File: src/rtl/alu_iter.sv
// alu_iter: multi-cycle ALU.
//   Single-cycle ops (add, and, not, pass, sll, srl, sra and the illegal
//   codes 10..15) finish one cycle after acceptance.
//   Iterative ops (mul, divu, remu) spend WIDTH cycles in CALC, handling
//   one operand bit per cycle. They finish WIDTH+1 cycles after acceptance.
//
// Handshake: a request is accepted on a rising edge where start=1 and
// busy=0. busy stays high from the next cycle up to and including the
// done cycle. done is a one-cycle pulse. result and div_by_zero are valid
// with done and hold their value until the next done.
//
// Ports:
//   clk, rst_n          clock, asynchronous active-low reset
//   start               request, sampled only while busy=0
//   aluop[3:0]          operation code
//   a, b [WIDTH-1:0]    operands, captured when a request is accepted
//   busy, done          status (registered)
//   result[WIDTH-1:0]   result of the last completed operation
//   div_by_zero         divu/remu completed with b=0
//   dbg_state[1:0]      current FSM state (0 IDLE, 1 CALC, 2 FIN)
module alu_iter #(
   parameter int WIDTH = 16,
   parameter int SHW   = $clog2(WIDTH)
) (
   input  logic             clk,
   input  logic             rst_n,
   input  logic             start,
   input  logic [3:0]       aluop,
   input  logic [WIDTH-1:0] a,
   input  logic [WIDTH-1:0] b,
   output logic             busy,
   output logic             done,
   output logic [WIDTH-1:0] result,
   output logic             div_by_zero,
   output logic [1:0]       dbg_state
);

   localparam int CW = $clog2(WIDTH);
   localparam logic [CW-1:0] CNT_LAST = CW'(WIDTH - 1);

   localparam logic [3:0] OP_ADD  = 4'd0;
   localparam logic [3:0] OP_AND  = 4'd1;
   localparam logic [3:0] OP_NOT  = 4'd2;
   localparam logic [3:0] OP_PASS = 4'd3;
   localparam logic [3:0] OP_SLL  = 4'd4;
   localparam logic [3:0] OP_SRL  = 4'd5;
   localparam logic [3:0] OP_SRA  = 4'd6;
   localparam logic [3:0] OP_MUL  = 4'd7;
   localparam logic [3:0] OP_DIVU = 4'd8;
   localparam logic [3:0] OP_REMU = 4'd9;

   typedef enum logic [1:0] {IDLE = 2'd0, CALC = 2'd1, FIN = 2'd2} state_t;

   state_t           state;
   logic [CW-1:0]    cnt;
   logic [3:0]       op;
   // The meaning of these registers depends on the operation:
   //   mul : acc = partial product, opa = multiplicand shifted left,
   //         opb = multiplier shifted right
   //   div : acc = partial remainder, opa = dividend shifting out at the
   //         top while quotient bits shift in at the bottom,
   //         opb = divisor (held constant)
   logic [WIDTH-1:0] acc, opa, opb;
   logic [WIDTH-1:0] acc_nxt, opa_nxt, opb_nxt;
   logic [WIDTH-1:0] quick;
   logic             is_iter;
   logic [WIDTH:0]   sh_rem, trial;

   assign dbg_state = state;
   assign is_iter   = (aluop == OP_MUL) || (aluop == OP_DIVU) || (aluop == OP_REMU);

   // Restoring division step. A borrow in trial[WIDTH] means the divisor
   // does not fit. When b=0 the divisor always fits, so the quotient
   // becomes all-ones and the remainder ends up equal to a. That is
   // exactly the divide-by-zero result, so no special-case path is needed.
   assign sh_rem = {acc, opa[WIDTH-1]};
   assign trial  = sh_rem - {1'b0, opb};

   always_comb begin
      quick = '0;
      case (aluop)
         OP_ADD:  quick = a + b;
         OP_AND:  quick = a & b;
         OP_NOT:  quick = ~a;
         OP_PASS: quick = a;
         OP_SLL:  quick = a << b[SHW-1:0];
         OP_SRL:  quick = a >> b[SHW-1:0];
         OP_SRA:  quick = $unsigned($signed(a) >>> b[SHW-1:0]);
         default: quick = '0;
      endcase
   end

   always_comb begin
      acc_nxt = acc;
      opa_nxt = opa;
      opb_nxt = opb;
      if (op == OP_MUL) begin
         acc_nxt = acc + (opb[0] ? opa : '0);
         opa_nxt = opa << 1;
         opb_nxt = opb >> 1;
      end else begin
         acc_nxt = trial[WIDTH] ? sh_rem[WIDTH-1:0] : trial[WIDTH-1:0];
         opa_nxt = {opa[WIDTH-2:0], ~trial[WIDTH]};
      end
   end

   always_ff @(posedge clk or negedge rst_n) begin
      if (!rst_n) begin
         state       <= IDLE;
         cnt         <= '0;
         op          <= '0;
         acc         <= '0;
         opa         <= '0;
         opb         <= '0;
         busy        <= 1'b0;
         done        <= 1'b0;
         result      <= '0;
         div_by_zero <= 1'b0;
      end else begin
         case (state)
            IDLE: begin
               done <= 1'b0;
               if (start) begin
                  op   <= aluop;
                  cnt  <= '0;
                  busy <= 1'b1;
                  if (is_iter) begin
                     acc   <= '0;
                     opa   <= a;
                     opb   <= b;
                     state <= CALC;
                  end else begin
                     result      <= quick;
                     div_by_zero <= 1'b0;
                     done        <= 1'b1;
                     state       <= FIN;
                  end
               end
            end
            CALC: begin
               acc <= acc_nxt;
               opa <= opa_nxt;
               opb <= opb_nxt;
               if (cnt == CNT_LAST) begin
                  // Last step. Take the result from the next-state values.
                  result      <= (op == OP_DIVU) ? opa_nxt : acc_nxt;
                  div_by_zero <= (op != OP_MUL) && (opb == '0);
                  done        <= 1'b1;
                  state       <= FIN;
               end else begin
                  cnt <= cnt + CW'(1);
               end
            end
            FIN: begin
               done  <= 1'b0;
               busy  <= 1'b0;
               state <= IDLE;
            end
            default: begin
               done  <= 1'b0;
               busy  <= 1'b0;
               state <= IDLE;
            end
         endcase
      end
   end

endmodule

File: config.mk
export PLATFORM = ihp-sg13g2
export DESIGN_NAME = alu_iter
export DESIGN_NICKNAME = d
export VERILOG_FILES = /design/src/rtl/alu_iter.sv
export SDC_FILE = /design/constraint.sdc
export NUM_CORES = 1
export LEC_CHECK = 0
export BUFFER_PORTS_ARGS = -buffer_cell sg13g2_buf_4
export CORE_ASPECT_RATIO = 0.6
export CORE_MARGIN = 22
export CORE_UTILIZATION = 45
export DETAILED_ROUTE_END_ITERATION = 8
export SLEW_MARGIN = 40
export SYNTH_ARGS = -nofsm -noshare
export SYNTH_HDL_FRONTEND = slang
export SYNTH_SLANG_ARGS = --single-unit
File: constraint.sdc
create_clock -name clk -period 2.34 [get_ports clk]
set_input_delay 0.234 -clock clk [delete_from_list [all_inputs] [get_ports clk]]
set_output_delay 0.234 -clock clk [all_outputs]
set_load 0.1 [all_outputs]
==> flow_summary.toml, run 1 <==
[yosys]
synth_top_area_share_pct = 23.5
synth_area_per_cell_sq_um = 12.1
synthFlopType = "dfrbpq_1"
synthCells = 1323
seq_area_frac_synth_pct = 23.5
yosysMostFrequentCell = "nand2_1"
ys_ff_latch = 77
syn-num-nets = 1362
synth_top_area_cell = "dfrbpq_1"
synthTopCellsByCount = "145 x nand2_1, 129 x buf_1, 127 x nor2_1"
synth_area_leaders = "dfrbpq_1 24%, a21oi_1 7.1%, o21ai_1 6.6%"
syn_area_sq_um = 16000
synth_warnings = 1
synth.distinct_cells = 35

[global_routing]
grt_pass1_vias = 10600
grt_pass1_wl_um = 72500
track_usage_pct = 11.5
gr-usage-metal3_pct = 22.4
metal2_usage_pct = 23.2
grt_use_metal4_pct = 0.175
grt_overflow = 0
grt_max_degree = 17
grt-busiest-layer = "Metal2"
antenna_found_initial = 0

[cts]
cts_buffer_depth = 2
clkTransAtPathRegs_ps = 30
cts_tree = "done"
insertion_delay_ps = 310
cts_num_sinks = 77
htree_levels = 4
numCtsBuffers = 17
cts-hold-fix-buffers = 0
cts_root_buf = "buf_8"

[routing]
wl_um = 47600
vias = 10500
postRouteAntennaNets = 0
wire_per_inst_um = 30.8
vias_per_cell = 6.81
drtIter0Drc = 650
drc_errors = 0
dr.pass1.iters = 5

[timing]
fin_crit_sh_pct = 109
rsz0062_at_grt = "yes"
fin_skew_ps = 6.47
timing.setup.tns_ps = -4210
setup_viol = 32
period_needed_ps = 2560
hold_viol = 0
worst_pin_slew_ps = 524
drv_slew = 0
setup_slack_ps = -221
slew_headroom_pct = 79.1
max_freq_ghz = 0.390
drv_fanout = 1

[place]
hpwlAfterDp_um = 38700
dp.cells = 1490
pre_cts_slack_ps = -350
place.gp.congestion = 0.578
portBuffers = 59

[status]
status = "finished, violations left"
violations = "fanout limit, setup timing"

[finish]
fin_nets = 1583
n_fill_cell = 2102
final-instance-count-excl-fill = 1545
diodes = 0
register_area_sq_um = 3780
syn_to_final_growth_pct = 19.0
layout-drive-gt1-share_pct = 9.97
multi_input_area_sq_um = 10900

[worst_hold_path]
hold_class = "input pin to register"

[worst_setup_path]
arrival_ps = 2740
critPathBufInv = 5
path_cells = "buf_8 -> buf_2 -> a22oi_1 -> nor4_1 -> or4_1 -> o21ai_1 -> nand3_1 -> a221oi_1 -> buf_2 -> and2_2 -> buf_1 -> nor3_1 -> a221oi_1 -> xnor2_1 -> a221oi_1 -> nand4_1 -> buf_1 -> o21ai_1"
slowest_stage = "or4_1"
critPathTopFamily = "compound AO/OA/AOI/OAI gates"
start_kind = "register"
end_kind = "register"
crit_top_cell = "a221oi_1"
crit_type = "register to register"
critPathRequiredTime_ps = 2510
path_max_fanout = 5
cp_slowest_stage_delay_ps = 240

[power_and_ir_drop]
power.leakage_nw = 1090
power_density_nw_per_um2 = 524
power_mw = 10.0
vdd_ir_drop_max_mv = 16.0

[floorplan]
num_tap_cells = 0
coreArea_sq_um = 35000
start_util_pct = 45.9
io-pin-count = 60
rows = 38
die-area_sq_um = 54700
die_w_um = 288
die_y_um = 190

[flow_run]
drv_cap = 0
==> power breakdown <==
| group | switching, mW | internal [mW] | total [mW] |
|---|---|---|---|
| Sequential | 0.417 | 2.58 | 3.00 |
| Clock | 0.485 | 1.03 | 1.51 |
| Combinational | 3.38 | 2.11 | 5.49 |
| Total | 4.28 | 5.72 | 10.0 |
==> state kept, by name, summed over array words and instances, names as in the netlist, 2 cells and up <==
register,count
cnt,4
opa,16
opb,16
acc,16
result,16
dbg_state,2
op,4
==> worst min-delay path, delay by kind of cell <==
| kind | cells | cell delay (ps) |
|---|---|---|
| buffers and inverters | 1 | 70 |
| and+or+nand+nor | 1 | 40 |
| AOI/OAI and AO/OA | 1 | 40 |
==> final cells by class <==
cell class / instances / area share [%]
clock buffers: 17 / 3.93
clock inverters: 3 / 0.0856
inverters: 64 / 1.92
multi-input cells: 1030 / 56.9
flip-flops and latches: 77 / 19.8
repair buffers: 354 / 17.4
==> cells in the final DEF, fill, tap and decap left out, drive strengths merged <==
cell	count
a21oi	127
nand3b	9
nor2	127
or4	17
mux4	10
nor3	46
nand3	43
xnor2	64
a21o	22
o21ai	117
and3	3
nand4	33
inv	67
or3	5
mux2	42
a22oi	45
and4	7
nor2b	17
nand2	145
nand2b	20
xor2	20
or2	13
nor4	29
a221oi	37
and2	32
buf	371
dfrbpq	77
==> cell families (layout without fill, tap and decap cells) <==
logic type | after synthesis | after routing | synth area share [%]
xor+xnor | 84 | 84 | 7.60
compound gates | 348 | 348 | 22.0
flops | 77 | 77 | 23.5
buf+inv | 216 | 438 | 9.87
simple gates | 546 | 546 | 29.9
mux | 52 | 52 | 7.13
==> through the flow <==
step	utilization (%)	hold WS [ps]	instance area, sq um
finish	54.6	112	19100
global route	54.6	88.6	19100
CTS	53.7	96.0	18800
detailed placement	50.5	282	17600
global placement	50.5	287	17600
floorplan	-	285	16000
==> layer usage <==
| layer | up-vias | wire, um |
|---|---|---|
| Metal5 | - | 273 |
| Metal2 | 5010 | 19900 |
| Metal3 | 360 | 25500 |
| Metal1 | 5133 | - |
| Metal4 | 20 | 1960 |
==> timing repair <==
action	4_1_cts	5_1_grt
gates resized for setup	33	26
endpoints found under the setup margin	33	33
pin swaps	45	38
setup buffers	25	16
==> path summary, 6_finish.rpt <==
| check | startpoint | endpoint | slack [ps] | cells after the start |
|---|---|---|---|---|
| max in group asynchronous | rst_n | op[0] | 1460 | 4 |
| min reg2reg | done | done | 290 | 2 |
| min in group asynchronous | rst_n | acc[14] | 160 | 1 |
| min | aluop[3] | op[3] | 110 | 3 |
| max reg2reg | acc[0] | acc[11] | -220 | 18 |
| max | acc[0] | acc[11] | -220 | 18 |
Power figures use the tool's default switching activity.
==> run 2, diff against run 1 <==
PLACE_DENSITY = 0.7   (was default)
==> flow_summary.toml, run 2 (synthesis results as in run 1) <==
[timing]
hold_viol = 0
drv_fanout = 1
worst_pin_slew_ps = 490
setup_viol = 33
max_freq_ghz = 0.390
fin_crit_sh_pct = 110
period_needed_ps = 2560
fin_skew_ps = 6.13
timing.setup.tns_ps = -4710
hold_slack_ps = 116
slew_headroom_pct = 80.4
rsz0062_at_grt = "yes"
setup_slack_ps = -225
drv_slew = 0

[place]
place.gp.congestion = 0.586
dpl_cell_area_sq_um = 17900
dp.cells = 1522
pre_cts_slack_ps = -296
portBuffers = 59
hpwlAfterDp_um = 39100

[cts]
numCtsBuffers = 17
htree_levels = 4
cts_root_buf = "buf_8"
cts_tree = "done"
cts_num_sinks = 77
clkTransAtPathRegs_ps = 30
insertion_delay_ps = 300
cts-hold-fix-buffers = 0
cts_buffer_depth = 2

[power_and_ir_drop]
clockPowerShare_pct = 14.9
swShare_pct = 42.9
power_density_nw_per_um2 = 526
vdd_ir_drop_max_mv = 13.4
power_switching_mw = 4.32
p_seq_share_pct = 29.6
pwr-share-comb_pct = 55.4
cellInternalPower_mw = 5.75
power.leakage_nw = 1080
power_mw = 10.1

[finish]
final_common_cell = "buf_1"
stdcell_area_sq_um = 19200
diodes = 0
fin_util_pct = 54.8
final_cell_mix = "281 x buf_1, 145 x nand2_1, 126 x nor2_1, 124 x a21oi_1, 117 x o21ai_1"
final-instance-count-excl-fill = 1571
fin_nets = 1609
syn_to_final_growth_pct = 19.4
layout-drive-gt1-share_pct = 9.42

[routing]
dr.pass1.iters = 5
vias_per_cell = 6.80
drtIter0Drc = 694
postRouteAntennaNets = 0
wire_per_inst_um = 30.5
wl_um = 47900
vias = 10700
drc_errors = 0

[global_routing]
grt_pass1_vias = 10600
grt_pass1_wl_um = 72300
track_usage_pct = 11.4
grt_overflow = 0
grt_max_degree = 17
antenna_found_initial = 0

[worst_setup_path]
start_kind = "register"
reg2reg_depth = 19
crit_type = "register to register"
critPathRequiredTime_ps = 2500
end_kind = "register"
arrival_ps = 2730
path_max_fanout = 8

[floorplan]
die_w_um = 288
coreArea_sq_um = 35000
die-area_sq_um = 54700
rows = 38
num_tap_cells = 0
io-pin-count = 60
start_util_pct = 45.9
die_y_um = 190

[status]
status = "finished, violations left"
violations = "fanout limit, setup timing"

[worst_hold_path]
hold_depth = 3
hold_class = "input pin to register"

[flow_run]
drv_cap = 0
## run 2: cell count changes in the layout (fill, tap and decap cells not counted), sizes merged
cell / delta
buf: +26
## run 2: final timing paths
| check | from | to | slack, ps |
|---|---|---|---|
| max | acc[0] | acc[11] | -220 |
| max in group asynchronous | rst_n | dbg_state[1] | 1550 |
| max reg2reg | acc[0] | acc[11] | -220 |
| min reg2reg | done | done | 300 |
| min in group asynchronous | rst_n | opb[14] | 150 |
| min | b[15] | opb[15] | 120 |
## run 2: power by group through the flow
stage	clock, mW	combinational [mW]	sequential, mW
floorplan	0	3.16	3.29
global placement	0	5.04	2.96
detailed placement	0	5.13	2.97
CTS	1.51	5.26	2.97
global route	1.57	5.99	3.02
finish	1.50	5.58	2.98
## run 2: worst max-delay path, cell delays in order (launching register included)
cell	delay, ps
dfrbpq_2	230
and3_1	170
a21oi_1	80
a221oi_1	170
buf_2	130
buf_2	110
nor4_1	60
buf_2	90
nor4_2	140
a221oi_1	70
buf_2	130
and2_1	110
a21o_1	120
a221oi_1	180
xnor2_1	100
a221oi_1	160
nand4_1	120
buf_2	110
buf_1	70
o21ai_1	90
## run 2: cell type report
cell class              instances  area [sq um]
clock buffers                  17           749
clock inverters                 3          16.3
fillers                      2062         15800
inverters                      64           352
multi-input cells            1030         10800
flip-flops and latches         77          3780
repair buffers                380          3420
## run 2: per-layer routing
layer	GRT usage, %	wire (um)	up-vias	share of wire (%)
Metal5	0.267	420	-	0.88
Metal2	23.1	19900	5025	41
Metal1	-	-	5185	-
Metal3	22.1	25500	449	53
Metal4	0.206	2160	24	4.5
## run 2: timing repair
action	4_1_cts	5_1_grt
pin swaps	25	41
setup endpoints to repair	33	33
setup buffers	17	16
resized for setup	14	29
==> run 3, diff against run 2 <==
CORE_ASPECT_RATIO = default   (was 0.6)
PLACE_DENSITY = 0.64   (was 0.7)
==> flow_summary.toml, run 3 (synthesis results as in run 1) <==
[power_and_ir_drop]
power.leakage_nw = 1090
swShare_pct = 42.3
power_density_nw_per_um2 = 522
vdd_ir_drop_max_mv = 12.9
power_switching_mw = 4.17
clockPowerShare_pct = 15.3
cellInternalPower_mw = 5.68
pwr-share-comb_pct = 54.6
power_mw = 9.85
p_seq_share_pct = 30.1

[timing]
hold_viol = 0
drv_slew = 0
max_freq_ghz = 0.382
fin_crit_sh_pct = 112
rsz0062_at_grt = "yes"
setup_viol = 33
drv_fanout = 1
setup_slack_ps = -280
fin_skew_ps = 8.31
period_needed_ps = 2620
worst_pin_slew_ps = 385
slew_headroom_pct = 84.7

[worst_setup_path]
end_kind = "register"
critPathRequiredTime_ps = 2520
reg2reg_depth = 17
path_max_fanout = 5
r2r_slack_ps = -280
r2r_start = "opb[0]"
arrival_ps = 2800
r2r-end = "result[0]"
start_kind = "register"
crit_type = "register to register"

[global_routing]
grt_max_degree = 17
antenna_found_initial = 0
track_usage_pct = 10.8
grt_pass1_wl_um = 67500
grt_overflow = 0
grt_pass1_vias = 9924

[floorplan]
die_y_um = 233
coreArea_sq_um = 34900
num_tap_cells = 0
die-area_sq_um = 54200
die_w_um = 233
rows = 49
start_util_pct = 45.9
io-pin-count = 60

[worst_hold_path]
worstHoldEndpoint = "op[3]"
hold_depth = 3
hp-start = "aluop[3]"
hold_class = "input pin to register"

[status]
status = "finished, violations left"
violations = "fanout limit, setup timing"

[finish]
syn_to_final_growth_pct = 17.6
final_common_cell = "buf_1"
layout-drive-gt1-share_pct = 9.24
fin_nets = 1575
diodes = 0
n_fill_cell = 2105
final_cell_mix = "248 x buf_1, 143 x nand2_1, 126 x nor2_1, 125 x a21oi_1, 117 x o21ai_1"

[cts]
cts_root_buf = "buf_8"
cts_tree = "done"
numCtsBuffers = 17
clkTransAtPathRegs_ps = 30
htree_levels = 4
insertion_delay_ps = 310
cts_buffer_depth = 2
cts_num_sinks = 77

[routing]
wl_um = 44700
dr.pass1.iters = 5
wire_per_inst_um = 29.1
vias_per_cell = 6.89
vias = 10600
postRouteAntennaNets = 0
drc_errors = 0
drtIter0Drc = 874

[place]
pre_cts_slack_ps = -255
hpwlAfterDp_um = 36400
place.gp.congestion = 0.528
portBuffers = 59

[flow_run]
drv_cap = 0
==> run 3: stage by stage <==
step	instances	util, %	instance area [sq um]	hold slack [ps]	TNS, ps
6_report	1537	54.0	18900	108	-6720
5_1_grt	1537	54.0	18900	109	-11700
4_1_cts	1526	53.5	18700	90.9	-3860
3_5_place_dp	1491	50.6	17700	286	-4920
3_3_place_gp	1491	50.6	17700	283	-1590
2_1_floorplan	1323	-	16000	285	0
==> run 3: area by class of cell <==
class | instances | area (sq um) | area share, %
Inverter | 64 | 352 | 1.87
Clock buffer | 17 | 749 | 3.97
Multi-Input combinational cell | 1030 | 10800 | 57.2
Timing Repair Buffer | 346 | 3170 | 16.8
Sequential cell | 77 | 3780 | 20.0
Clock inverter | 3 | 16.3 | 0.0866
==> run 3: timing repair <==
| item | in CTS | in global routing |
|---|---|---|
| pin swaps | 36 | 19 |
| hold buffers | 0 | 0 |
| resized for setup | 19 | 19 |
| endpoints found under the setup margin | 33 | 33 |
| hold endpoints to repair | 0 | 0 |
| setup buffers | 17 | 12 |
==> run 3: how the worst max path moves through the flow <==
stage	slack, ps	startpoint	endpoint
5_1_grt	-440	acc[3]	result[3]
4_1_cts	-200	acc[3]	result[0]
3_5_place_dp	-250	acc[0]	result[10]
2_1_floorplan	9	opb[0]	result[0]
3_3_place_gp	-120	acc[3]	result[8]
6_report	-280	opb[0]	result[0]
==> run 3: routing by layer <==
metal	wire [um]	vias up	GRT usage (%)
Metal3	19500	552	16.6
Metal1	-	5128	-
Metal5	106	-	0
Metal4	3980	17	0.631
Metal2	21200	4888	27.0
==> run 3: power by group through the flow <==
stage / combinational [mW] / clock [mW] / sequential, mW
floorplan: 3.16 / 0 / 3.29
CTS: 5.18 / 1.52 / 2.96
finish: 5.38 / 1.51 / 2.96
global placement: 4.97 / 0 / 2.96
global route: 5.83 / 1.58 / 3.03
detailed placement: 5.03 / 0 / 2.97
==> run 3: critical path: stages, from the launching register on <==
cell      delay [ps]
dfrbpq_1         180
nor2b_2          100
o21ai_1          150
a21o_1           170
or3_2            120
nand3_1          110
buf_2            110
a221oi_1         270
buf_1            150
nor4_2            40
or4_1            210
nor3_2           170
buf_2            150
buf_1             80
xnor2_1          100
and2_1           120
a221oi_1         180
a21oi_2           80
